The PDK used here is ASAP7 with modified .lib files: the timing, capacitance and power values were changed, while the .lef, .gds and wire RC files are unchanged. All results below are for the modified .lib, and differ from what the original PDK gives.

**src/rtl/fp_divider.sv**
```systemverilog
`default_nettype none
// ============================================================================
//  Module      : fp_divider
//  Description : FP32 divider (a / b). Restoring division, one quotient bit
//                per cycle, round-to-nearest-even, valid/ready handshakes.
//                Define FP_DIV_DENORM_EN for full subnormal support;
//                otherwise subnormals flush to zero.
//  Revision    : 1.0 - initial release
// ============================================================================
module fp_divider (
    input  logic        clk,
    input  logic        rst_n,
    input  logic        in_valid,
    output logic        in_ready,
    input  logic [31:0] a,
    input  logic [31:0] b,
    output logic        out_valid,
    input  logic        out_ready,
    output logic [31:0] out,
    output logic        div_by_zero,
    output logic        invalid
);

    typedef enum logic [2:0] {
        S_IDLE  = 3'd0,
        S_PREP  = 3'd1,
        S_DIV   = 3'd2,
        S_ROUND = 3'd3,
        S_DONE  = 3'd4
    } state_t;

    localparam logic [31:0] c_QNAN      = 32'h7FC0_0000;
    localparam logic [4:0]  c_LAST_ITER = 5'd26;

    state_t            state_q, state_d;
    logic [31:0]       a_q, a_d, b_q, b_d;
    logic              sign_q, sign_d;
    logic signed [9:0] exp_q, exp_d;
    logic [24:0]       rem_q, rem_d;
    logic [23:0]       div_q, div_d;
    logic [26:0]       quo_q, quo_d;
    logic [4:0]        cnt_q, cnt_d;
    logic [31:0]       out_q, out_d;
    logic              dbz_q, dbz_d;
    logic              inv_q, inv_d;

`ifdef FP_DIV_DENORM_EN
    function automatic logic [4:0] lzc24(input logic [23:0] v);
        logic [4:0] n;
        logic       found;
        n     = 5'd24;
        found = 1'b0;
        for (int i = 23; i >= 0; i--) begin
            if (!found && v[i]) begin
                n     = 5'(23 - i);
                found = 1'b1;
            end
        end
        return n;
    endfunction
`endif

    function automatic void unpack(
        input  logic [30:0]       x,
        output logic [23:0]       m,
        output logic signed [9:0] e,
        output logic              zero,
        output logic              inf,
        output logic              nan
    );
        logic [7:0]  ex;
        logic [22:0] fr;
`ifdef FP_DIV_DENORM_EN
        logic [4:0]  lz;
`endif
        ex   = x[30:23];
        fr   = x[22:0];
        inf  = (ex == 8'hFF) && (fr == '0);
        nan  = (ex == 8'hFF) && (fr != '0);
`ifdef FP_DIV_DENORM_EN
        // Subnormals are normalized here so DIV always sees a leading one.
        zero = (ex == 8'h00) && (fr == '0);
        m    = {(ex != 8'h00), fr};
        e    = (ex == 8'h00) ? 10'sd1 : $signed({2'b00, ex});
        lz   = lzc24(m);
        m    = m << lz;
        e    = e - $signed({5'b00000, lz});
`else
        zero = (ex == 8'h00);
        m    = {1'b1, fr};
        e    = $signed({2'b00, ex});
`endif
    endfunction

    logic [23:0]       w_ma, w_mb;
    logic signed [9:0] w_ea, w_eb;
    logic              w_a_zero, w_a_inf, w_a_nan;
    logic              w_b_zero, w_b_inf, w_b_nan;
    logic              w_sign;

    always_comb begin
        unpack(a_q[30:0], w_ma, w_ea, w_a_zero, w_a_inf, w_a_nan);
        unpack(b_q[30:0], w_mb, w_eb, w_b_zero, w_b_inf, w_b_nan);
        w_sign = a_q[31] ^ b_q[31];
    end

    logic              w_ge;
    logic [24:0]       w_rem_sub;
    assign w_ge      = (rem_q >= {1'b0, div_q});
    assign w_rem_sub = w_ge ? (rem_q - {1'b0, div_q}) : rem_q;

    logic [22:0]       w_frac;
    logic              w_g, w_s, w_inc;
    logic signed [9:0] w_e_norm, w_e_rnd;
    logic [23:0]       w_sum;
    logic [31:0]       w_rnd_out;
`ifdef FP_DIV_DENORM_EN
    logic signed [9:0] w_shf;
    logic [4:0]        w_sh;
    logic [25:0]       w_ext, w_shifted, w_lost;
    logic [23:0]       w_dsig, w_dsum;
    logic              w_dinc;
`endif

    always_comb begin
        if (quo_q[26]) begin
            w_frac   = quo_q[25:3];
            w_g      = quo_q[2];
            w_s      = (|quo_q[1:0]) | (|rem_q);
            w_e_norm = exp_q;
        end else begin
            w_frac   = quo_q[24:2];
            w_g      = quo_q[1];
            w_s      = quo_q[0] | (|rem_q);
            w_e_norm = exp_q - 10'sd1;
        end
        w_inc   = w_g & (w_s | w_frac[0]);
        w_sum   = {1'b0, w_frac} + {23'd0, w_inc};
        w_e_rnd = w_sum[23] ? (w_e_norm + 10'sd1) : w_e_norm;
`ifdef FP_DIV_DENORM_EN
        // Right-shift {1.frac, G, S} into the subnormal range, keeping a sticky.
        w_shf     = 10'sd1 - w_e_norm;
        w_sh      = (w_shf > 10'sd26) ? 5'd26 : w_shf[4:0];
        w_ext     = {1'b1, w_frac, w_g, w_s};
        w_shifted = w_ext >> w_sh;
        w_lost    = w_ext << (5'd26 - w_sh);
        w_dsig    = w_shifted[25:2];
        w_dinc    = w_shifted[1] & (w_shifted[0] | (|w_lost) | w_dsig[0]);
        w_dsum    = w_dsig + {23'd0, w_dinc};
        if (w_e_norm <= 10'sd0)
            w_rnd_out = {sign_q, 7'd0, w_dsum};
        else if (w_e_rnd >= 10'sd255)
            w_rnd_out = {sign_q, 8'hFF, 23'd0};
        else
            w_rnd_out = {sign_q, w_e_rnd[7:0], w_sum[22:0]};
`else
        if (w_e_rnd >= 10'sd255)
            w_rnd_out = {sign_q, 8'hFF, 23'd0};
        else if (w_e_rnd <= 10'sd0)
            w_rnd_out = {sign_q, 31'd0};
        else
            w_rnd_out = {sign_q, w_e_rnd[7:0], w_sum[22:0]};
`endif
    end

    always_comb begin
        state_d = state_q;
        a_d     = a_q;
        b_d     = b_q;
        sign_d  = sign_q;
        exp_d   = exp_q;
        rem_d   = rem_q;
        div_d   = div_q;
        quo_d   = quo_q;
        cnt_d   = cnt_q;
        out_d   = out_q;
        dbz_d   = dbz_q;
        inv_d   = inv_q;
        case (state_q)
            S_IDLE: begin
                if (in_valid) begin
                    a_d     = a;
                    b_d     = b;
                    dbz_d   = 1'b0;
                    inv_d   = 1'b0;
                    state_d = S_PREP;
                end
            end
            S_PREP: begin
                sign_d  = w_sign;
                state_d = S_DONE;
                if (w_a_nan || w_b_nan || (w_a_zero && w_b_zero) || (w_a_inf && w_b_inf)) begin
                    out_d = c_QNAN;
                    inv_d = 1'b1;
                end else if (w_a_inf) begin
                    out_d = {w_sign, 8'hFF, 23'd0};
                end else if (w_b_zero) begin
                    out_d = {w_sign, 8'hFF, 23'd0};
                    dbz_d = 1'b1;
                end else if (w_a_zero || w_b_inf) begin
                    out_d = {w_sign, 31'd0};
                end else begin
                    rem_d   = {1'b0, w_ma};
                    div_d   = w_mb;
                    exp_d   = w_ea - w_eb + 10'sd127;
                    quo_d   = '0;
                    cnt_d   = '0;
                    state_d = S_DIV;
                end
            end
            S_DIV: begin
                quo_d = {quo_q[25:0], w_ge};
                rem_d = w_rem_sub << 1;
                cnt_d = cnt_q + 5'd1;
                if (cnt_q == c_LAST_ITER)
                    state_d = S_ROUND;
            end
            S_ROUND: begin
                out_d   = w_rnd_out;
                state_d = S_DONE;
            end
            S_DONE: begin
                if (out_ready)
                    state_d = S_IDLE;
            end
            default: state_d = S_IDLE;
        endcase
    end

    always_ff @(posedge clk) begin
        if (!rst_n) begin
            state_q <= S_IDLE;
            a_q     <= '0;
            b_q     <= '0;
            sign_q  <= 1'b0;
            exp_q   <= '0;
            rem_q   <= '0;
            div_q   <= '0;
            quo_q   <= '0;
            cnt_q   <= '0;
            out_q   <= '0;
            dbz_q   <= 1'b0;
            inv_q   <= 1'b0;
        end else begin
            state_q <= state_d;
            a_q     <= a_d;
            b_q     <= b_d;
            sign_q  <= sign_d;
            exp_q   <= exp_d;
            rem_q   <= rem_d;
            div_q   <= div_d;
            quo_q   <= quo_d;
            cnt_q   <= cnt_d;
            out_q   <= out_d;
            dbz_q   <= dbz_d;
            inv_q   <= inv_d;
        end
    end

    assign in_ready    = (state_q == S_IDLE);
    assign out_valid   = (state_q == S_DONE);
    assign out         = out_q;
    assign div_by_zero = dbz_q;
    assign invalid     = inv_q;

endmodule
`default_nettype wire

```
**config.mk**
```make
export PLATFORM = asap7
export DESIGN_NAME = fp_divider
export DESIGN_NICKNAME = d
export VERILOG_FILES = /design/src/rtl/fp_divider.sv
export SDC_FILE = /design/constraint.sdc
export NUM_CORES = 1
export LEC_CHECK = 0
export ABC_AREA = 1
export BC_NLDM_LIB_FILES = /design/modified/asap7sc7p5t_AO_RVT_FF_nldm_211120.lib /design/modified/asap7sc7p5t_INVBUF_RVT_FF_nldm_220122.lib /design/modified/asap7sc7p5t_OA_RVT_FF_nldm_211120.lib /design/modified/asap7sc7p5t_SIMPLE_RVT_FF_nldm_211120.lib /design/modified/asap7sc7p5t_SEQ_RVT_FF_nldm_220123.lib
export BUFFER_PORTS_ARGS = -buffer_cell BUFx3_ASAP7_75t_R
export CAP_MARGIN = 20
export CELL_PAD_IN_SITES_DETAIL_PLACEMENT = 1
export CELL_PAD_IN_SITES_GLOBAL_PLACEMENT = 1
export CORE_ASPECT_RATIO = 0.8
export CORE_MARGIN = 0.75
export CORE_UTILIZATION = 25
export CORNER = BC
export DETAILED_ROUTE_END_ITERATION = 10
export GPL_TIMING_DRIVEN = 0
export PLACE_DENSITY_LB_ADDON = 0.1
export SYNTH_ARGS = -nofsm -noshare
export SYNTH_HDL_FRONTEND = slang
export SYNTH_SLANG_ARGS = --single-unit
```
**constraint.sdc**
```tcl
# times in ps, capacitances in fF
create_clock -name clk -period 280 [get_ports clk]
set_clock_uncertainty 10 [all_clocks]
set_input_delay 56 -clock clk [delete_from_list [all_inputs] [get_ports clk]]
set_output_delay 56 -clock clk [all_outputs]
set_load 2 [all_outputs]
```
**asap7_excerpts/config.mk**
```make
# Excerpt of asap7/config.mk
# The design's config.mk overrides what is set with ?=.
export DONT_USE_CELLS          = *x1p*_ASAP7* *xp*_ASAP7*
export DONT_USE_CELLS          += SDF* ICG*
export MIN_ROUTING_LAYER       ?= M2
export MIN_CLK_ROUTING_LAYER   ?= M4
export MAX_ROUTING_LAYER       ?= M7
```
**asap7_excerpts/tech.lef**
```lef
# Excerpt of asap7/lef/asap7_tech_1x_201209.lef
LAYER M2
  TYPE ROUTING ;
  DIRECTION HORIZONTAL ;
  WIDTH 0.018 ;
  PITCH 0.045 0.036 ;
END M2
LAYER M3
  TYPE ROUTING ;
  DIRECTION VERTICAL ;
  PITCH 0.036 ;
  WIDTH 0.018 ;
END M3
LAYER M4
  TYPE ROUTING ;
  DIRECTION HORIZONTAL ;
  PITCH 0.048 ;
  WIDTH 0.024 ;
END M4
LAYER M5
  TYPE ROUTING ;
  DIRECTION VERTICAL ;
  PITCH 0.048 ;
  WIDTH 0.024 ;
END M5
LAYER M6
  TYPE ROUTING ;
  DIRECTION HORIZONTAL ;
  PITCH 0.064 ;
  WIDTH 0.032 ;
END M6
LAYER M7
  TYPE ROUTING ;
  DIRECTION VERTICAL ;
  PITCH 0.064 ;
  WIDTH 0.032 ;
  TYPE ROUTING ;
  DIRECTION VERTICAL ;
END M7
# Excerpt of asap7/lef/asap7sc7p5t_28_R_1x_220121a.lef
SITE asap7sc7p5t
  CLASS CORE ;
  SIZE 0.054 BY 0.270 ;
END asap7sc7p5t
```
**asap7_excerpts/setRC.tcl**
```tcl
# Excerpt of asap7/setRC.tcl
# kohm/um and fF/um, for estimates until the routed wires are extracted.
set_layer_rc -layer M2 -resistance 4.62311E-02 -capacitance 1.84542E-01
set_layer_rc -layer M3 -resistance 3.63251E-02 -capacitance 1.53955E-01
set_layer_rc -layer M4 -resistance 2.03083E-02 -capacitance 1.89434E-01
set_layer_rc -layer M5 -resistance 1.93005E-02 -capacitance 1.71593E-01
set_layer_rc -layer M6 -resistance 1.18619E-02 -capacitance 1.76146E-01
set_layer_rc -layer M7 -resistance 1.25311E-02 -capacitance 1.47030E-01
set_wire_rc -signal -resistance 3.23151E-02 -capacitance 1.73323E-01
set_wire_rc -clock -resistance 5.13971E-02 -capacitance 1.44549E-01
```
**asap7_excerpts/modified/cells.lib**
```liberty
/* modified .lib: these are not the original PDK's values */
/* An excerpt, not the whole library; the values are the modified ones that the flow read. Cells:
   for some kinds of gate, the type with the most total area after synthesis of the first run. Some
   cells of the worst setup path after layout of the first run are included. Delay tables are given
   for some arcs of that path, cut to the rows and columns near its slews and loads. Further tables
   are examples, with their first few index points only. Units and nominal conditions, the same in
   each file, are given once. Everything else is left out. */
/* /design/modified/asap7sc7p5t_AO_RVT_FF_nldm_211120.lib (modified) */
library (asap7sc7p5t_AO_RVT_FF_nldm_211120) {
  delay_model : table_lookup;
  capacitive_load_unit (1,ff);
  leakage_power_unit : "1pW";
  time_unit : "1ps";
  voltage_unit : "1V";
  nom_voltage : 0.77;
  lu_table_template (delay_template_7x7_x1) {
    variable_1 : input_net_transition;
    variable_2 : total_output_net_capacitance;
  }
  power_lut_template (power_template_7x7_x1) {
    variable_1 : input_transition_time;
    variable_2 : total_output_net_capacitance;
  }
  cell (AO21x1_ASAP7_75t_R) {
    area : 0.08748;
    leakage_power () {
      value : 91.8569;
    }
    pin (Y) {
      direction : output;
      function : "(A1 * A2) + (B)";
      timing () {
        related_pin : "A1";
        timing_sense : positive_unate;
        timing_type : combinational;
        cell_rise (delay_template_7x7_x1) {
          index_1 ("5, 10, 20");
          index_2 ("0.72, 1.44, 2.88");
          values ( \
            "11.9363, 14.1383, 18.0824", \
            "12.7862, 14.9918, 18.9307", \
            "14.1934, 16.4394, 20.4201" \
          );
        }
      }
      internal_power () {
        related_pin : "B";
        when : "(!A1 * !A2)";
        rise_power (power_template_7x7_x1) {
          index_1 ("5, 10, 20");
          index_2 ("0.72, 1.44");
          values ( \
            "0.090931, 0.0952088", \
            "0.0865649, 0.0900849", \
            "0.0840084, 0.0871992" \
          );
        }
      }
    }
    pin (A1) {
      direction : input;
      capacitance : 0.81221;
    }
    pin (A2) {
      direction : input;
      capacitance : 0.830767;
    }
    pin (B) {
      direction : input;
      capacitance : 0.831147;
    }
  }
}
/* /design/modified/asap7sc7p5t_INVBUF_RVT_FF_nldm_220122.lib (modified) */
library (asap7sc7p5t_INVBUF_RVT_FF_nldm_211120) {
  lu_table_template (delay_template_7x7_x1) {
    variable_1 : input_net_transition;
    variable_2 : total_output_net_capacitance;
  }
  cell (BUFx2_ASAP7_75t_R) {
    area : 0.0729;
    leakage_power () {
      value : 94.8067;
    }
    pin (Y) {
      direction : output;
      function : "A";
    }
    pin (A) {
      direction : input;
      capacitance : 0.577042;
    }
  }
  cell (BUFx6f_ASAP7_75t_R) {
    area : 0.1458;
    pin (Y) {
      direction : output;
      function : "A";
      timing () {
        related_pin : "A";
        timing_sense : positive_unate;
        timing_type : combinational;
        cell_rise (delay_template_7x7_x1) {
          index_1 ("5, 10, 20, 40");
          index_2 ("2.88, 5.76, 11.52, 23.04");
          values ( \
            "10.5088, 12.1056, 14.8669, 19.9383", \
            "11.9899, 13.5786, 16.3159, 21.3853", \
            "14.373, 15.9801, 18.7292, 23.8294", \
            "17.6378, 19.2899, 22.108, 27.2063" \
          );
        }
      }
    }
    pin (A) {
      direction : input;
      capacitance : 1.33316;
    }
  }
  cell (INVx1_ASAP7_75t_R) {
    area : 0.04374;
    leakage_power () {
      value : 51.2074;
    }
    pin (Y) {
      direction : output;
      function : "!A";
    }
    pin (A) {
      direction : input;
      capacitance : 0.704227;
    }
  }
  cell (INVx4_ASAP7_75t_R) {
    area : 0.08748;
    pin (Y) {
      direction : output;
      function : "!A";
      timing () {
        related_pin : "A";
        timing_sense : negative_unate;
        timing_type : combinational;
        cell_rise (delay_template_7x7_x1) {
          index_1 ("20, 40");
          index_2 ("11.52, 23.04");
          values ( \
            "10.2243, 15.1889", \
            "13.6036, 19.612" \
          );
        }
      }
    }
    pin (A) {
      direction : input;
      capacitance : 2.6711;
    }
  }
}
/* /design/modified/asap7sc7p5t_OA_RVT_FF_nldm_211120.lib (modified) */
library (asap7sc7p5t_OA_RVT_FF_nldm_211120) {
  lu_table_template (delay_template_7x7_x1) {
    variable_1 : input_net_transition;
    variable_2 : total_output_net_capacitance;
  }
  cell (OA21x2_ASAP7_75t_R) {
    area : 0.10206;
    pin (Y) {
      direction : output;
      function : "(A1 * B) + (A2 * B)";
      timing () {
        related_pin : "A1";
        timing_sense : positive_unate;
        timing_type : combinational;
        cell_rise (delay_template_7x7_x1) {
          index_1 ("10, 20");
          index_2 ("1.44, 2.88");
          values ( \
            "11.5606, 13.2716", \
            "13.4547, 15.1481" \
          );
        }
      }
    }
    pin (A1) {
      direction : input;
      capacitance : 0.77913;
    }
    pin (A2) {
      direction : input;
      capacitance : 0.817097;
    }
    pin (B) {
      direction : input;
      capacitance : 0.801764;
    }
  }
  cell (OAI21x1_ASAP7_75t_R) {
    area : 0.11664;
    leakage_power () {
      value : 167.582;
    }
    pin (Y) {
      direction : output;
      function : "(!A1 * !A2) + (!B)";
    }
    pin (A1) {
      direction : input;
      capacitance : 1.5614;
    }
    pin (A2) {
      direction : input;
      capacitance : 1.35944;
    }
    pin (B) {
      direction : input;
      capacitance : 1.7374;
    }
  }
}
/* /design/modified/asap7sc7p5t_SIMPLE_RVT_FF_nldm_211120.lib (modified) */
library (asap7sc7p5t_SIMPLE_RVT_FF_nldm_250407) {
  lu_table_template (delay_template_7x7) {
    variable_1 : input_net_transition;
    variable_2 : total_output_net_capacitance;
  }
  power_lut_template (power_template_7x7) {
    variable_1 : input_transition_time;
    variable_2 : total_output_net_capacitance;
  }
  cell (AND2x2_ASAP7_75t_R) {
    area : 0.08748;
    cell_leakage_power : 133.429;
    leakage_power () {
      value : 133.429;
    }
    pin (Y) {
      direction : output;
      function : "(A * B)";
    }
    pin (A) {
      direction : input;
      capacitance : 0.593803;
    }
    pin (B) {
      direction : input;
      capacitance : 0.605862;
    }
  }
  cell (AND4x1_ASAP7_75t_R) {
    area : 0.10206;
    pin (Y) {
      direction : output;
      function : "(A * B * C * D)";
      timing () {
        related_pin : "D";
        timing_sense : positive_unate;
        timing_type : combinational;
        cell_rise (delay_template_7x7) {
          index_1 ("5, 10");
          index_2 ("1.44, 2.88, 5.76");
          values ( \
            "16.1223, 19.3181, 24.8589", \
            "16.5145, 19.7063, 25.2492" \
          );
        }
      }
    }
    pin (A) {
      direction : input;
      capacitance : 0.69047;
    }
    pin (B) {
      direction : input;
      capacitance : 0.644552;
    }
    pin (C) {
      direction : input;
      capacitance : 0.642717;
    }
    pin (D) {
      direction : input;
      capacitance : 0.661559;
    }
  }
  cell (MAJx2_ASAP7_75t_R) {
    area : 0.13122;
    cell_leakage_power : 170.774;
    leakage_power () {
      value : 170.774;
    }
    pin (Y) {
      direction : output;
      function : "(A * B) + (A * C) + (B * C)";
      timing () {
        related_pin : "A";
        timing_sense : positive_unate;
        timing_type : combinational;
        cell_rise (delay_template_7x7) {
          index_1 ("5, 10");
          index_2 ("1.44, 2.88, 5.76");
          values ( \
            "11.7221, 13.5356, 16.6381", \
            "12.7408, 14.5516, 17.6465" \
          );
        }
      }
    }
    pin (A) {
      direction : input;
      capacitance : 0.910923;
    }
    pin (B) {
      direction : input;
      capacitance : 1.72597;
    }
    pin (C) {
      direction : input;
      capacitance : 1.48634;
    }
  }
  cell (NAND2x1_ASAP7_75t_R) {
    area : 0.08748;
    cell_leakage_power : 132.171;
    leakage_power () {
      value : 132.171;
    }
    pin (Y) {
      direction : output;
      function : "(!A) + (!B)";
      timing () {
        related_pin : "A";
        timing_sense : negative_unate;
        timing_type : combinational;
        cell_rise (delay_template_7x7) {
          index_1 ("10, 20");
          index_2 ("2.88, 5.76");
          values ( \
            "10.4222, 15.6405", \
            "12.7595, 17.9873" \
          );
        }
      }
      internal_power () {
        related_pin : "B";
        rise_power (power_template_7x7) {
          index_1 ("5, 10");
          index_2 ("0.72, 1.44, 2.88");
          values ( \
            "0.253812, 0.277499, 0.299171", \
            "0.231492, 0.252042, 0.275945" \
          );
        }
      }
    }
    pin (A) {
      direction : input;
      capacitance : 1.34872;
    }
    pin (B) {
      direction : input;
      capacitance : 1.35069;
    }
  }
  cell (NOR2x2_ASAP7_75t_R) {
    area : 0.1458;
    cell_leakage_power : 115.603;
    leakage_power () {
      value : 115.603;
    }
    pin (Y) {
      direction : output;
      function : "(!A * !B)";
      timing () {
        related_pin : "B";
        timing_sense : negative_unate;
        timing_type : combinational;
        cell_fall (delay_template_7x7) {
          index_1 ("5, 10, 20");
          index_2 ("1.44, 2.88, 5.76");
          values ( \
            "5.57472, 7.32261, 10.633", \
            "6.84671, 8.72739, 12.0762", \
            "8.48824, 10.9754, 14.9595" \
          );
        }
      }
    }
    pin (A) {
      direction : input;
      capacitance : 2.10831;
    }
    pin (B) {
      direction : input;
      capacitance : 2.22658;
    }
  }
  cell (OR2x2_ASAP7_75t_R) {
    area : 0.08748;
    cell_leakage_power : 105.731;
    leakage_power () {
      value : 105.731;
    }
    pin (Y) {
      direction : output;
      function : "(A) + (B)";
      timing () {
        related_pin : "A";
        timing_sense : positive_unate;
        timing_type : combinational;
        cell_rise (delay_template_7x7) {
          index_1 ("5, 10");
          index_2 ("1.44, 2.88");
          values ( \
            "14.5694, 16.9718", \
            "16.1613, 18.5575" \
          );
        }
      }
    }
    pin (A) {
      direction : input;
      capacitance : 0.683202;
    }
    pin (B) {
      direction : input;
      capacitance : 0.68073;
    }
  }
  cell (XNOR2x2_ASAP7_75t_R) {
    area : 0.16038;
    cell_leakage_power : 248.528;
    leakage_power () {
      value : 248.528;
    }
    pin (Y) {
      direction : output;
      function : "(A * B) + (!A * !B)";
      timing () {
        related_pin : "A";
        timing_sense : non_unate;
        timing_type : combinational;
        cell_rise (delay_template_7x7) {
          index_1 ("5, 10, 20");
          index_2 ("1.44, 2.88, 5.76");
          values ( \
            "19.2838, 21.3925, 25.1784", \
            "20.3584, 22.4721, 26.2541", \
            "22.239, 24.35, 28.1418" \
          );
        }
      }
    }
    pin (A) {
      direction : input;
      capacitance : 1.53678;
    }
    pin (B) {
      direction : input;
      capacitance : 1.44036;
    }
  }
}
/* /design/modified/asap7sc7p5t_SEQ_RVT_FF_nldm_220123.lib (modified) */
library (asap7sc7p5t_SEQ_RVT_FF_nldm_220123) {
  lu_table_template (delay_template_7x7) {
    variable_1 : input_net_transition;
    variable_2 : total_output_net_capacitance;
  }
  power_lut_template (passive_power_template_7x1) {
    variable_1 : input_transition_time;
  }
  cell (DFFHQNx1_ASAP7_75t_R) {
    area : 0.2916;
    leakage_power () {
      value : 233.582;
    }
    pin (QN) {
      direction : output;
      function : "IQN";
    }
    pin (CLK) {
      direction : input;
      capacitance : 0.678613;
      internal_power () {
        when : "(!D * !QN)";
        fall_power (passive_power_template_7x1) {
          index_1 ("5, 10");
          values ( \
            "0.627747, 0.62268" \
          );
        }
      }
    }
    pin (D) {
      direction : input;
      capacitance : 0.807755;
    }
    ff (IQN,IQNN) {
      clocked_on : "CLK";
      next_state : "!D";
    }
  }
  cell (DFFHQNx2_ASAP7_75t_R) {
    area : 0.30618;
    pin (QN) {
      direction : output;
      function : "IQN";
      timing () {
        related_pin : "CLK";
        timing_sense : non_unate;
        timing_type : rising_edge;
        cell_fall (delay_template_7x7) {
          index_1 ("10, 20");
          index_2 ("5.76, 11.52");
          values ( \
            "31.2367, 37.111", \
            "32.8764, 38.7511" \
          );
        }
      }
    }
    pin (CLK) {
      direction : input;
      capacitance : 0.678547;
    }
    pin (D) {
      direction : input;
      capacitance : 0.808019;
    }
    ff (IQN,IQNN) {
      clocked_on : "CLK";
      next_state : "!D";
    }
  }
}
```
Results with the modified .lib:
* Cells and area after synthesis of the first run, for the excerpt's cell types
** Cells by type
- DFFHQNx1 :: number 193, area of all instances 56.279 µm²
- NAND2x1 :: number 256, area of all instances 22.395 µm²
- AO21x1 :: number 168, area of all instances 14.697 µm²
- INVx1 :: number 276, area of all instances 12.072 µm²
- OAI21x1 :: number 96, area of all instances 11.197 µm²
- AND2x2 :: number 106, area of all instances 9.273 µm²
- OA21x2 :: number 60, area of all instances 6.124 µm²
- XNOR2x2 :: number 38, area of all instances 6.094 µm²
- BUFx2 :: number 79, area of all instances 5.759 µm²
- NOR2x2 :: number 23, area of all instances 3.353 µm²
- MAJx2 :: number 16, area of all instances 2.100 µm²
- AND4x1 :: number 19, area of all instances 1.939 µm²
- OR2x2 :: number 7, area of all instances 0.612 µm²
- BUFx6f :: number 4, area of all instances 0.583 µm²
- other types (24) :: number 286, area of all instances 35.400 µm²
- total :: number 1627, area of all instances 187.878 µm²

* Worst setup path after layout of the first run, arc by arc
Extracted parasitics: loads include the wires, and delays are computed at the effective capacitance, not at the whole load.
** Start of the path
- Path kind :: reg-to-reg
- Launch clock arrival :: 58.2 ps
** Arcs
- DFFHQNx2 :: pins CLK to QN, edges rise to fall, input wire delay 0.0 ps, input transition 13.3 ps, fanout 4, load 8.51 fF, arc delay 34.1 ps
- INVx4 :: pins A to Y, edges fall to rise, input wire delay 0.7 ps, input transition 22.9 ps, fanout 8, load 14.73 fF, arc delay 9.2 ps
- BUFx12f :: pins A to Y, edges rise to rise, input wire delay 6.5 ps, input transition 27.6 ps, fanout 5, load 8.44 fF, arc delay 16.6 ps
- NAND2x1 :: pins A to Y, edges rise to fall, input wire delay 0.4 ps, input transition 8.9 ps, fanout 1, load 1.41 fF, arc delay 5.3 ps
- NAND2x1 :: pins B to Y, edges fall to rise, input wire delay 0.1 ps, input transition 8.4 ps, fanout 3, load 3.35 fF, arc delay 9.7 ps
- AND2x2 :: pins B to Y, edges rise to rise, input wire delay 0.4 ps, input transition 17.4 ps, fanout 2, load 1.52 fF, arc delay 11.9 ps
- AND4x1 :: pins D to Y, edges rise to rise, input wire delay 0.1 ps, input transition 5.8 ps, fanout 1, load 1.48 fF, arc delay 16.2 ps
- BUFx6f :: pins A to Y, edges rise to rise, input wire delay 0.1 ps, input transition 9.9 ps, fanout 6, load 15.20 fF, arc delay 15.8 ps
- AND2x4 :: pins B to Y, edges rise to rise, input wire delay 5.1 ps, input transition 24.3 ps, fanout 4, load 7.14 fF, arc delay 13.8 ps
- AND3x4 :: pins C to Y, edges rise to rise, input wire delay 2.2 ps, input transition 12.5 ps, fanout 1, load 2.05 fF, arc delay 13.9 ps
- NAND3x1 :: pins A to Y, edges rise to fall, input wire delay 0.2 ps, input transition 6.0 ps, fanout 3, load 3.17 fF, arc delay 7.1 ps
- NAND2x1 :: pins A to Y, edges fall to rise, input wire delay 0.3 ps, input transition 13.1 ps, fanout 2, load 3.36 fF, arc delay 11.9 ps
- NAND2x1 :: pins B to Y, edges rise to fall, input wire delay 0.3 ps, input transition 17.7 ps, fanout 1, load 1.44 fF, arc delay 6.4 ps
- OAI21x1 :: pins A2 to Y, edges fall to rise, input wire delay 0.1 ps, input transition 8.3 ps, fanout 2, load 3.73 fF, arc delay 10.6 ps
- NOR2x2 :: pins B to Y, edges rise to fall, input wire delay 0.7 ps, input transition 18.7 ps, fanout 1, load 2.58 fF, arc delay 10.1 ps
- NAND2x2 :: pins A to Y, edges fall to rise, input wire delay 0.2 ps, input transition 12.5 ps, fanout 6, load 8.82 fF, arc delay 12.7 ps
- BUFx6f :: pins A to Y, edges rise to rise, input wire delay 2.7 ps, input transition 26.5 ps, fanout 5, load 5.25 fF, arc delay 16.1 ps
- OA21x2 :: pins A1 to Y, edges rise to rise, input wire delay 1.7 ps, input transition 10.6 ps, fanout 1, load 2.31 fF, arc delay 12.7 ps
- NOR2x2 :: pins B to Y, edges rise to fall, input wire delay 0.1 ps, input transition 7.6 ps, fanout 1, load 0.84 fF, arc delay 5.5 ps
** End of the path
- Data arrival time :: 320.0 ps
- Required time :: 324.8 ps
- Setup slack :: 4.9 ps

Results with the modified .lib:
==> results of run 1 <==
==> worst reg2reg max path, stage by stage, from the launching register on <==
cell      delay (ps)
DFFHQNx2          34
INVx4             10
BUFx12f           23
NAND2x1            6
NAND2x1           10
AND2x2            12
AND4x1            16
BUFx6f            16
AND2x4            19
AND3x4            16
NAND3x1            7
NAND2x1           12
NAND2x1            7
OAI21x1           11
NOR2x2            11
NAND2x2           13
BUFx6f            19
OA21x2            14
NOR2x2             6
==> synth_stat cells <==
cell	count	area share
AND2x2	106	0.049
AND2x4	6	0.0047
AND3x1	38	0.018
AND3x4	3	0.0033
AND4x1	19	0.010
AND5x1	16	0.0099
AO21x1	168	0.078
AO221x1	2	0.0016
AO22x1	2	0.0014
AOI21x1	2	0.0012
BUFx12f	3	0.0042
BUFx2	79	0.031
BUFx3	1	0.00047
BUFx4	1	0.00054
BUFx4f	2	0.0012
BUFx6f	4	0.0031
DFFHQNx1	193	0.30
FAx1	5	0.0054
INVx1	276	0.064
INVx2	1	0.00031
INVx3	2	0.00078
INVx5	1	0.00054
MAJx2	16	0.011
NAND2x1	256	0.12
NAND2x2	25	0.019
NAND3x1	14	0.012
NOR2x1	38	0.018
NOR2x2	23	0.018
OA211x2	71	0.044
OA21x2	60	0.033
OA31x2	1	0.0012
OAI21x1	96	0.060
OAI22x1	26	0.020
OR2x2	7	0.0033
OR3x1	3	0.0014
OR4x1	1	0.00054
XNOR2x2	38	0.032
XOR2x2	22	0.019
==> layer usage <==
| layer | vias to the layer above | part of all wire | track usage |
|---|---|---|---|
| M5 | 0 | 0.018 | 0.0165 |
| M7 | - | 0 | 0 |
| M1 | 5668 | - | - |
| M6 | 0 | 0 | 0 |
| M4 | 91 | 0.031 | 0.0139 |
| M2 | 7852 | 0.52 | 0.210 |
| M3 | 346 | 0.43 | 0.136 |
==> stage by stage <==
| stage | utilization | std cells | setup TNS (ps) |
|---|---|---|---|
| final | 0.300 | 2097 | 0 |
| after global routing | 0.300 | 2097 | -114 |
| after CTS | 0.295 | 2073 | 0 |
| after detailed placement | 0.273 | 1955 | -710 |
| after global placement | 0.273 | 1955 | -630 |
| after floorplan | - | 1627 | 0 |
==> final timing paths <==
kind | startpoint | to
worst min-delay path | a[13] | a_q[13]
worst max-delay path | quo_q[26] | out[4]
worst max register to register | quo_q[26] | out[4]
worst min register to register | quo_q[2] | quo_q[3]
==> flip-flops by register name (all words and copies together), names as in the netlist, 3 cells and up <==
name / cells
div_q: 24
b_q: 32
rem_q: 25
quo_q: 27
state_q: 3
cnt_q: 5
exp_q: 10
a_q: 32
out: 32
==> what timing repair did <==
item                                    CTS  global route
endpoints found under the setup margin   36            44
resized for setup                        12            32
hold buffers                             80             1
hold endpoints to repair                 62             1
gates cloned                              2             4
setup buffers                             4            19
pin swaps                                 3            30
==> final cells by class <==
cell class	instances	area [um2]	area share
plain buffers	90	8.02	0.0360
clock inverters	15	3.98	0.0178
flip-flops and latches	193	56.3	0.252
multi-input cells	1065	112	0.504
well taps	226	6.59	0.0296
inverters	280	12.4	0.0557
clock buffers	17	5.31	0.0238
repair buffers	211	18.0	0.0806
==> cells by family after synthesis <==
logic type,after synthesis,synth area share
compound gates,428,0.240
xor+xnor,60,0.0512
fa+ha+maj,21,0.0166
buf+inv,370,0.106
flops,193,0.300
simple gates,555,0.287
==> cells in the final DEF (no fill, tap or decap), types with 2 or more instances in the layout <==
master / Yosys / final
BUFx2: 79 / 156
BUFx6f: 4 / 10
AND4x1: 19 / 19
CKINVDCx8: 0 / 3
AND3x1: 38 / 38
DFFHQNx1: 193 / 192
AO22x1: 2 / 2
AND2x4: 6 / 5
BUFx12f: 3 / 7
NAND3x1: 14 / 13
INVx2: 1 / 4
XOR2x2: 22 / 22
AO21x1: 168 / 165
MAJx2: 16 / 16
NOR2x2: 23 / 26
FAx1: 5 / 5
XNOR2x2: 38 / 38
CKINVDCx6p67: 0 / 3
AO21x2: 0 / 3
BUFx3: 1 / 123
BUFx16f: 0 / 16
OR2x2: 7 / 7
OA21x2: 60 / 60
AOI21x1: 2 / 2
INVx11: 0 / 2
BUFx4f: 2 / 4
AND3x4: 3 / 3
AND2x2: 106 / 106
NAND2x1: 256 / 252
AND5x1: 16 / 16
OAI22x1: 26 / 26
NOR2x1: 38 / 35
CKINVDCx10: 0 / 2
OA211x2: 71 / 71
OAI21x1: 96 / 96
OR3x1: 3 / 3
INVx4: 0 / 2
INVx1: 276 / 274
AO221x1: 2 / 2
NAND2x2: 25 / 30
==> metrics.md, run 1 <==
| Metric | Value |
|---|---|
| Clock sinks | 193 |
| Final #Nets | slightly below 2,000 |
| Synthesized area per cell | ~0.12 um2 |
| Vias | 14,000 |
| H-tree Lvls | 4 |
| RSZ-0062 raised after global routing | yes |
| Worst reg2reg setup slack | 5 ps |
| First-pass DRT Iterations | 5 |
| Drt via density | 6.66 |
| Routed M3 length | ~2.3 mm |
| Max Transition Viols Final | 0 |
| Largest net degree at the start of global routing | 21 |
| Final setup fails | 0 |
| Full die area | 836 um2 |
| Count of different cell masters after synthesis | 38 |
| Drt wl/cell | 2.55 um |
| ANT nets after route | 0 |
| Wl on M2 | 2.79 mm |
| PortBufs | 102 |
| First-pass GRT wire length | about 7.8 mm |
| Critical Path RT | 325 ps |
| Clock slew at reported path FFs | 13 ps |
| Slowest cell on crit path | DFFHQNx2 |
| FP Rows | 90 |
| Initial DRC Count | 211 |
| Syn Nets | 1,700 |
| Levels on crit path | 18 |
| DRC | 0 |
| Cts bufs inserted | 17 |
| Critical path class | flip-flop to flip-flop |
| Vias in the first global route | 13,300 |
| CTS tree | done |
| Deepest clock path buffer count | 2 |
| Placeable Area | approximately 740 um2 |
| CP startpoint kind | flip-flop |
| Starting Density | 0.253 |
| Final worst-path cycle share | 0.983 |
| Most used cell, CP | NAND2x1 |
| MaxCap Viol Count | 0 |
| Total Routing Usage GR | 0.0770 |
| Final hold vios | 0 |
| I/O Pins | roughly 100 |
| Crit path max fanout | 8 |
| Die Height | 26.0 um |
| Synthesized flop and latch total | roughly 190 |
| Area after DPL | slightly above 200 um2 |
| Die width | 32.1 um |
| Fraction of layout instances using a drive strength above 1 | 0.390 |
| Routability Congestion | ~0.55 |
| Critical Path End Type | flip-flop |
| Min Tclk post-route | 275 ps |
| Dpl hpwl | 4.18 mm |
| Total wire length | 5.34 mm |
| Clock latency on the worst-skew pair | 64 ps |
| Fillers | around 4,300 |
| Inserted Diodes | 0 |
| GRT overflow | 0 |
| FF-to-FF path depth | 18 |
| M4 routed WL | around 170 um |
| Final Worst Setup Slack | between 4 and 5 ps |
| Fin Hold WS | 6.16 ps |
| Seq/Total Area, Yosys | 0.300 |
| Pre-CTS WS | -30.0 ps |
| WHS Path Cells | 2 |
| Design area | 223 um2 |
| Slew HR | 0.758 |
| Crit path max-delay family | simple AND/OR/NAND/NOR gates |
| CP Cell Sequence | INVx4 -> BUFx12f -> NAND2x1 -> NAND2x1 -> AND2x2 -> AND4x1 -> BUFx6f -> AND2x4 -> AND3x4 -> NAND3x1 -> NAND2x1 -> NAND2x1 -> OAI21x1 -> NOR2x2 -> NAND2x2 -> BUFx6f -> OA21x2 -> NOR2x2 |
| HP Class | primary input to flip-flop |
| Synth Cell Area | 188 um2 |
| Outcome | complete, no violations |
| Crit-path max cell delay | 34 ps |
| Max Clock Freq | 3.63 GHz |
| Worst EP arrival | 320 ps |
| Area grow syn2layout | 18.7% |
| Post-Syn Instances | around 1,600 |
| Synth warn | 1 |
| Root buffer cell | BUFx8 |
| Crit path buffers/inverters | 4 |
| Worst slew pin tran | 77.3 ps |
Power of run 1 is not shown: default switching activity piles up to over one toggle a cycle in this logic, so the estimate is an artifact.
==> inputs of run 2 (changes only) <==
--- a/config.mk
+++ b/config.mk
@@ -12,12 +12,13 @@
 export CELL_PAD_IN_SITES_DETAIL_PLACEMENT = 1
 export CELL_PAD_IN_SITES_GLOBAL_PLACEMENT = 1
 export CORE_ASPECT_RATIO = 0.8
-export CORE_MARGIN = 0.75
+export CORE_MARGIN = 1.2
 export CORE_UTILIZATION = 25
 export CORNER = BC
 export DETAILED_ROUTE_END_ITERATION = 10
 export GPL_TIMING_DRIVEN = 0
 export PLACE_DENSITY_LB_ADDON = 0.1
+export SETUP_SLACK_MARGIN = 20.0
 export SYNTH_ARGS = -nofsm -noshare
 export SYNTH_HDL_FRONTEND = slang
 export SYNTH_SLANG_ARGS = --single-unit
Results with the modified .lib:
==> run 2 against run 1 <==
Against the previous run: hold slack better by 2.8 ps; via count up 0.62%; clock-buffer cell count stayed put; critical endpoint is now out[3].
==> metrics.md, run 2 (synthesized netlist as in run 1, its figures left out) <==
| Metric | Value |
|---|---|
| Outcome | complete, no violations (unchanged) |
| Wl on M2 | 2.84 mm (was 2.79 mm) |
| Leading cell type in the layout, fill and taps excluded | INVx1 (unchanged) |
| First-pass DRT Iterations | 4 (was 5) |
| Full die area | 890 um2 (was 836 um2) |
| Final hold vios | 0 (unchanged) |
| First-pass GRT wire length | 7.97 mm (was 7.79 mm) |
| Worst slew pin tran | 75.4 ps (was 77.3 ps) |
| Largest net degree at the start of global routing | 21 (unchanged) |
| Crit path max-delay family | simple AND/OR/NAND/NOR gates (unchanged) |
| Initial DRC Count | 196 (was 211) |
| Fraction of layout instances using a drive strength above 1 | 0.401 (was 0.390) |
| Final worst-path cycle share | 0.970 (was 0.983) |
| H-tree Lvls | 4 (unchanged) |
| ANT nets after route | 0 (unchanged) |
| RSZ-0062 raised after global routing | yes (unchanged) |
| CP Cell Sequence | BUFx12f -> BUFx12f -> NAND2x2 -> NAND2x1 -> AND2x4 -> AND4x2 -> BUFx6f -> INVx5 -> OAI21x1 -> OAI21x1 -> INVx1 -> AND3x4 -> NAND2x2 -> OAI21x1 -> NOR2x2 -> NAND2x2 -> BUFx6f -> OA21x2 -> NOR2x2 (was INVx4 -> BUFx12f -> NAND2x1 -> NAND2x1 -> AND2x2 -> AND4x1 -> BUFx6f -> AND2x4 -> AND3x4 -> NAND3x1 -> NAND2x1 -> NAND2x1 -> OAI21x1 -> NOR2x2 -> NAND2x2 -> BUFx6f -> OA21x2 -> NOR2x2) |
| CP startpoint kind | flip-flop (unchanged) |
| Clock slew at reported path FFs | 16 ps (was 13 ps) |
| Worst EP arrival | 317 ps (was 320 ps) |
| I/O Pins | 104 (unchanged) |
| Top Metal Used | M5 (unchanged) |
| M4 routed WL | 157 um (was 166 um) |
| FP Rows | 90 (unchanged) |
| Register area | 56.3 um2 (about the same) |
| Die width | 33.0 um (was 32.1 um) |
| Drt wl/cell | 2.56 um (was 2.55 um) |
| MaxCap Viol Count | 0 (unchanged) |
| Crit-path max cell delay | 35 ps (was 34 ps) |
| Hold wc startpoint | b[2] (was a[13]) |
| Crit path max fanout | 8 (unchanged) |
| Hold EP | b_q[2] (was a_q[13]) |
| Deepest clock path buffer count | 2 (unchanged) |
| FF-to-FF path depth | 19 (was 18) |
| WHS Path Cells | 3 (was 2) |
| Routability Congestion | 0.556 (was 0.553) |
| Critical Path RT | 326 ps (was 325 ps) |
| Vias | 14,000 (about the same) |
| Worst reg2reg setup slack | 8 ps (was 5 ps) |
| Footprint of the multi-input gates | 113 um2 (was 112 um2) |
| Root buffer cell | BUFx8 (unchanged) |
| Dpl cells | 1,955 (unchanged) |
| HP Class | primary input to flip-flop (unchanged) |
| Commonest non-fill, non-tap cells in the layout | INVx1 (273), NAND2x1 (251), DFFHQNx1 (191), AO21x1 (165), BUFx3 (146) (was INVx1 (274), NAND2x1 (252), DFFHQNx1 (192), AO21x1 (165), BUFx2 (156)) |
| Crit path buffers/inverters | 6 (was 4) |
| Clock sinks | 193 (unchanged) |
| Clock latency on the worst-skew pair | 64 ps (about the same) |
| Final setup fails | 0 (unchanged) |
| Total Routing Usage GR | 0.0736 (was 0.0770) |
| Cts bufs inserted | 17 (unchanged) |
| Slowest cell on crit path | DFFHQNx2 (unchanged) |
| PortBufs | 102 (unchanged) |
| R2r startpoint | quo_q[26] (unchanged) |
| Starting Density | 0.253 (about the same) |
| Max Transition Viols Final | 0 (unchanged) |
| Routed M3 length | 2.31 mm (was 2.29 mm) |
| Critical R2R Capture | out[3] (was out[4]) |
| Min Tclk post-route | 272 ps (was 275 ps) |
| Final #Nets | 1,946 (was 1,931) |
| Dpl hpwl | 4.18 mm (about the same) |
| Area grow syn2layout | 19.8% (was 18.7%) |
| Placeable Area | 743 um2 (was 744 um2) |
| DRC | 0 (unchanged) |
| Die Height | 26.9 um (was 26.0 um) |
| GRT overflow | 0 (unchanged) |
| Total wire length | 5.42 mm (was 5.34 mm) |
| Fillers | 4,136 (was 4,287) |
| Critical Path End Type | flip-flop (unchanged) |
| Slew HR | 0.764 (was 0.758) |
| Critical path class | flip-flop to flip-flop (unchanged) |
| Max Clock Freq | 3.68 GHz (was 3.63 GHz) |
| Final cell count without fillers | 2,112 (was 2,097) |
| CTS tree | done (unchanged) |
| Inserted Diodes | 0 (unchanged) |
| Drt via density | 6.65 (was 6.66) |
| Vias in the first global route | 13,500 (was 13,300) |
## run 2: changes by cell type in the layout (fill, tap and decap cells not counted), moves of 2 or more
cell / change
NOR2x1: -6
BUFx6f: +11
BUFx4f: +2
BUFx3: +23
NOR2x2: +6
INVx3: +2
BUFx2: -20
INVx13: +2
## run 2: layer usage
layer	global-route usage	vias to the layer above
M7	0	-
M6	0	0
M5	0.0161	0
M4	0.0147	89
M3	0.130	314
M2	0.200	7942
M1	-	5698
## run 2: how the worst max path moves through the flow
stage,startpoint,endpoint,slack (ps),cells past startpoint
detailed placement,quo_q[26],out[3],-17,19
finish,quo_q[26],out[3],8,19
floorplan,quo_q[26],out[11],15,19
global route,quo_q[26],out[2],-2,19
global placement,quo_q[26],out[2],-16,19
CTS,quo_q[26],out[3],15,19
## run 2: final cells by class
cell class,instances,share of cell area
Buffer,90,0.0363
Clock buffer,17,0.0236
Clock inverter,15,0.0152
Inverter,280,0.0554
Multi-Input combinational cell,1065,0.501
Sequential cell,193,0.250
Tap cell,226,0.0293
Timing Repair Buffer,226,0.0886
## run 2: worst register-to-register path, delay by kind of cell (launching register included)
kind	cells	stage delay, ps
compound gates	4	50
buf+inv	6	80
flops	1	35
simple gates	9	93
## run 2: repair_timing
item / 4_1_cts / 5_1_grt
setup buffers: 36 / 16
pin swaps: 36 / 38
endpoints found under the setup margin: 55 / 59
hold buffers: 63 / 1
gates resized for setup: 46 / 24
endpoints found under the hold margin: 63 / 1
gates cloned: 7 / 2
## run 2: through the flow
stage	setup TNS (ps)	hold slack, ps	utilization	instance area (um2)	worst slack [ps]
global route	-11.1	3.93	0.303	225	-2.08
CTS	0	0.694	0.300	222	14.8
floorplan	0	19.2	-	188	15.4
finish	0	8.98	0.303	225	8.28
global placement	-334	22.7	0.274	203	-16.0
detailed placement	-341	22.7	0.274	203	-16.6
Power of run 2 is left out for the same reason.
==> inputs of run 3 (changes only) <==
--- a/config.mk
+++ b/config.mk
@@ -7,8 +7,8 @@
 export LEC_CHECK = 0
 export ABC_AREA = 1
 export BC_NLDM_LIB_FILES = /design/modified/asap7sc7p5t_AO_RVT_FF_nldm_211120.lib /design/modified/asap7sc7p5t_INVBUF_RVT_FF_nldm_220122.lib /design/modified/asap7sc7p5t_OA_RVT_FF_nldm_211120.lib /design/modified/asap7sc7p5t_SIMPLE_RVT_FF_nldm_211120.lib /design/modified/asap7sc7p5t_SEQ_RVT_FF_nldm_220123.lib
-export BUFFER_PORTS_ARGS = -buffer_cell BUFx3_ASAP7_75t_R
-export CAP_MARGIN = 20
+export BUFFER_PORTS_ARGS = -buffer_cell BUFx2_ASAP7_75t_R
+export CAP_MARGIN = 0
 export CELL_PAD_IN_SITES_DETAIL_PLACEMENT = 1
 export CELL_PAD_IN_SITES_GLOBAL_PLACEMENT = 1
 export CORE_ASPECT_RATIO = 0.8
Results with the modified .lib:
==> run 3 against run 2 <==
Against the previous run: flip-flop and latch count did not move; via count rose by 0.70%; first-iteration DRC count rose by 3.6%; utilization fell by 0.25 points; cell count fell by 0.43%; worst setup slack got worse by 3.0 ps; register-to-register slack got worse by 3 ps; hold slack got worse by 2.9 ps; clock-buffer cell count rose by 1.
==> metrics.md, run 3 (synthesized netlist as in run 1, its figures left out) <==
| Metric | Value |
|---|---|
| FP Rows | 90 (unchanged) |
| Max Transition Viols Final | 0 (unchanged) |
| H-tree Lvls | 4 (unchanged) |
| Outcome | complete, no violations (unchanged) |
| Slew HR | 0.770 (was 0.764) |
| PortBufs | 102 (unchanged) |
| RSZ-0062 raised after global routing | yes (unchanged) |
| Most used cell, CP | BUFx6f |
| I/O Pins | 104 (unchanged) |
| Critical path class | flip-flop to flip-flop (unchanged) |
| Total wire length | 5.37 mm (was 5.42 mm) |
| Full die area | 890 um2 (unchanged) |
| Worst slew pin tran | 73.6 ps (was 75.4 ps) |
| Crit-path max cell delay | 35 ps (about the same) |
| Drt via density | 6.72 (was 6.65) |
| Clock sinks | 193 (unchanged) |
| Starting Density | 0.253 (unchanged) |
| Critical Path End Type | flip-flop (unchanged) |
| MaxCap Viol Count | 0 (unchanged) |
| Critical Path RT | 325 ps (was 326 ps) |
| Deepest clock path buffer count | 2 (unchanged) |
| Vias | 14,100 (was 14,000) |
| Die width | 33.0 um (unchanged) |
| HP Class | primary input to flip-flop (unchanged) |
| DRC | 0 (unchanged) |
| Slowest cell on crit path | DFFHQNx2 (unchanged) |
| Placeable Area | 743 um2 (unchanged) |
| Largest net degree at the start of global routing | 21 (unchanged) |
| Leading cell type in the layout, fill and taps excluded | INVx1 (unchanged) |
| CP startpoint kind | flip-flop (unchanged) |
| ANT nets after route | 0 (unchanged) |
| Final #Nets | 1,937 (was 1,946) |
| Initial DRC Count | 203 (was 196) |
| Min Tclk post-route | 275 ps (was 272 ps) |
| Cts bufs inserted | 17 (unchanged) |
| Worst EP arrival | 320 ps (was 317 ps) |
| Dpl hpwl | 4.19 mm (was 4.18 mm) |
| Total Routing Usage GR | 0.0740 (was 0.0736) |
| Crit path max fanout | 8 (unchanged) |
| Commonest non-fill, non-tap cells in the layout | INVx1 (272), NAND2x1 (247), BUFx2 (240), DFFHQNx1 (191), AO21x1 (165) (was INVx1 (273), NAND2x1 (251), DFFHQNx1 (191), AO21x1 (165), BUFx3 (146)) |
| Die Height | 26.9 um (unchanged) |
| Fraction of layout instances using a drive strength above 1 | 0.397 (was 0.401) |
| Routability Congestion | 0.558 (was 0.556) |
| Fillers | 4,228 (was 4,136) |
| Final setup fails | 0 (unchanged) |
| GRT overflow | 0 (unchanged) |
| CP Cell Sequence | BUFx12f -> BUFx12f -> NAND2x2 -> NAND2x1 -> AND2x4 -> AND4x1 -> BUFx6f -> BUFx6f -> NAND3x2 -> OAI21x1 -> NAND2x1 -> INVx1 -> NAND2x1 -> OAI21x1 -> BUFx3 -> BUFx6f -> BUFx6f -> OA21x2 -> OA21x2 (was BUFx12f -> BUFx12f -> NAND2x2 -> NAND2x1 -> AND2x4 -> AND4x2 -> BUFx6f -> INVx5 -> OAI21x1 -> OAI21x1 -> INVx1 -> AND3x4 -> NAND2x2 -> OAI21x1 -> NOR2x2 -> NAND2x2 -> BUFx6f -> OA21x2 -> NOR2x2) |
| Root buffer cell | BUFx8 (unchanged) |
| Final hold vios | 0 (unchanged) |
| Vias in the first global route | 13,500 (about the same) |
| Max Clock Freq | 3.64 GHz (was 3.68 GHz) |
| Inserted Diodes | 0 (unchanged) |
| Drt wl/cell | 2.55 um (was 2.56 um) |
| Clock latency on the worst-skew pair | 65 ps (was 64 ps) |
| CTS tree | done (unchanged) |
| Final core occ | 0.301 (was 0.303) |
| First-pass DRT Iterations | 3 (was 4) |
| First-pass GRT wire length | 8.05 mm (was 7.97 mm) |
| Clock slew at reported path FFs | 14 ps (was 16 ps) |
| Final worst-path cycle share | 0.981 (was 0.970) |
| Area grow syn2layout | 18.8% (was 19.8%) |
## run 3: area by class of cell
cell class,count,area [um2],area share
multi-input cells,1065,113,0.506
flip-flops and latches,193,56.3,0.252
repair buffers,217,17.5,0.0784
inverters,280,12.5,0.0560
plain buffers,90,8.30,0.0372
well taps,226,6.59,0.0295
clock buffers,18,5.39,0.0242
clock inverters,14,3.67,0.0165
## run 3: per-layer routing
layer  routed length [um]  up-vias  track usage  share of wire
M5                     89        0       0.0146          0.017
M2                   2800     8023        0.204           0.52
M7                      0        -            0              0
M6                      0        0            0              0
M3                   2310      350        0.130           0.43
M4                    171       90       0.0145          0.032
M1                      -     5679            -              -
## run 3: what timing repair did
item,4_1_cts,5_1_grt
setup buffers,34,9
hold buffers,64,2
pin swaps,48,37
resized for setup,45,23
hold endpoints to repair,61,2
setup endpoints to repair,55,57
gates cloned,6,1
## run 3: worst paths after layout
| check | startpoint | end | slack, ps | cells after the start |
|---|---|---|---|---|
| hold / removal | a[15] | a_q[15] | 6 | 2 |
| setup / recovery | quo_q[26] | out[26] | 5 | 19 |
| hold reg to reg | quo_q[2] | quo_q[3] | 19 | 2 |
| setup reg to reg | quo_q[26] | out[26] | 5 | 19 |
## run 3: critical path: cells and delay by family (launching register included)
family	cells	cell delay [ps]
buffers and inverters	8	111
and+or+nand+nor	7	58
AOI/OAI and AO/OA	4	38
DFF	1	35
## run 3: through the flow
| stage | hold WS, ps | area [um2] | std cells | setup WS [ps] | setup TNS, ps |
|---|---|---|---|---|---|
| final | 6.12 | 223 | 2103 | 5.27 | 0 |
| after CTS | 0.0328 | 221 | 2091 | 12.2 | 0 |
| after global placement | 22.8 | 202 | 1955 | -16.5 | -356 |
| after global routing | 1.36 | 223 | 2103 | -7.60 | -150 |
| after floorplan | 19.2 | 188 | 1627 | 15.4 | 0 |
| after detailed placement | 22.8 | 202 | 1955 | -17.4 | -375 |
Power of run 3 is left out for the same reason.
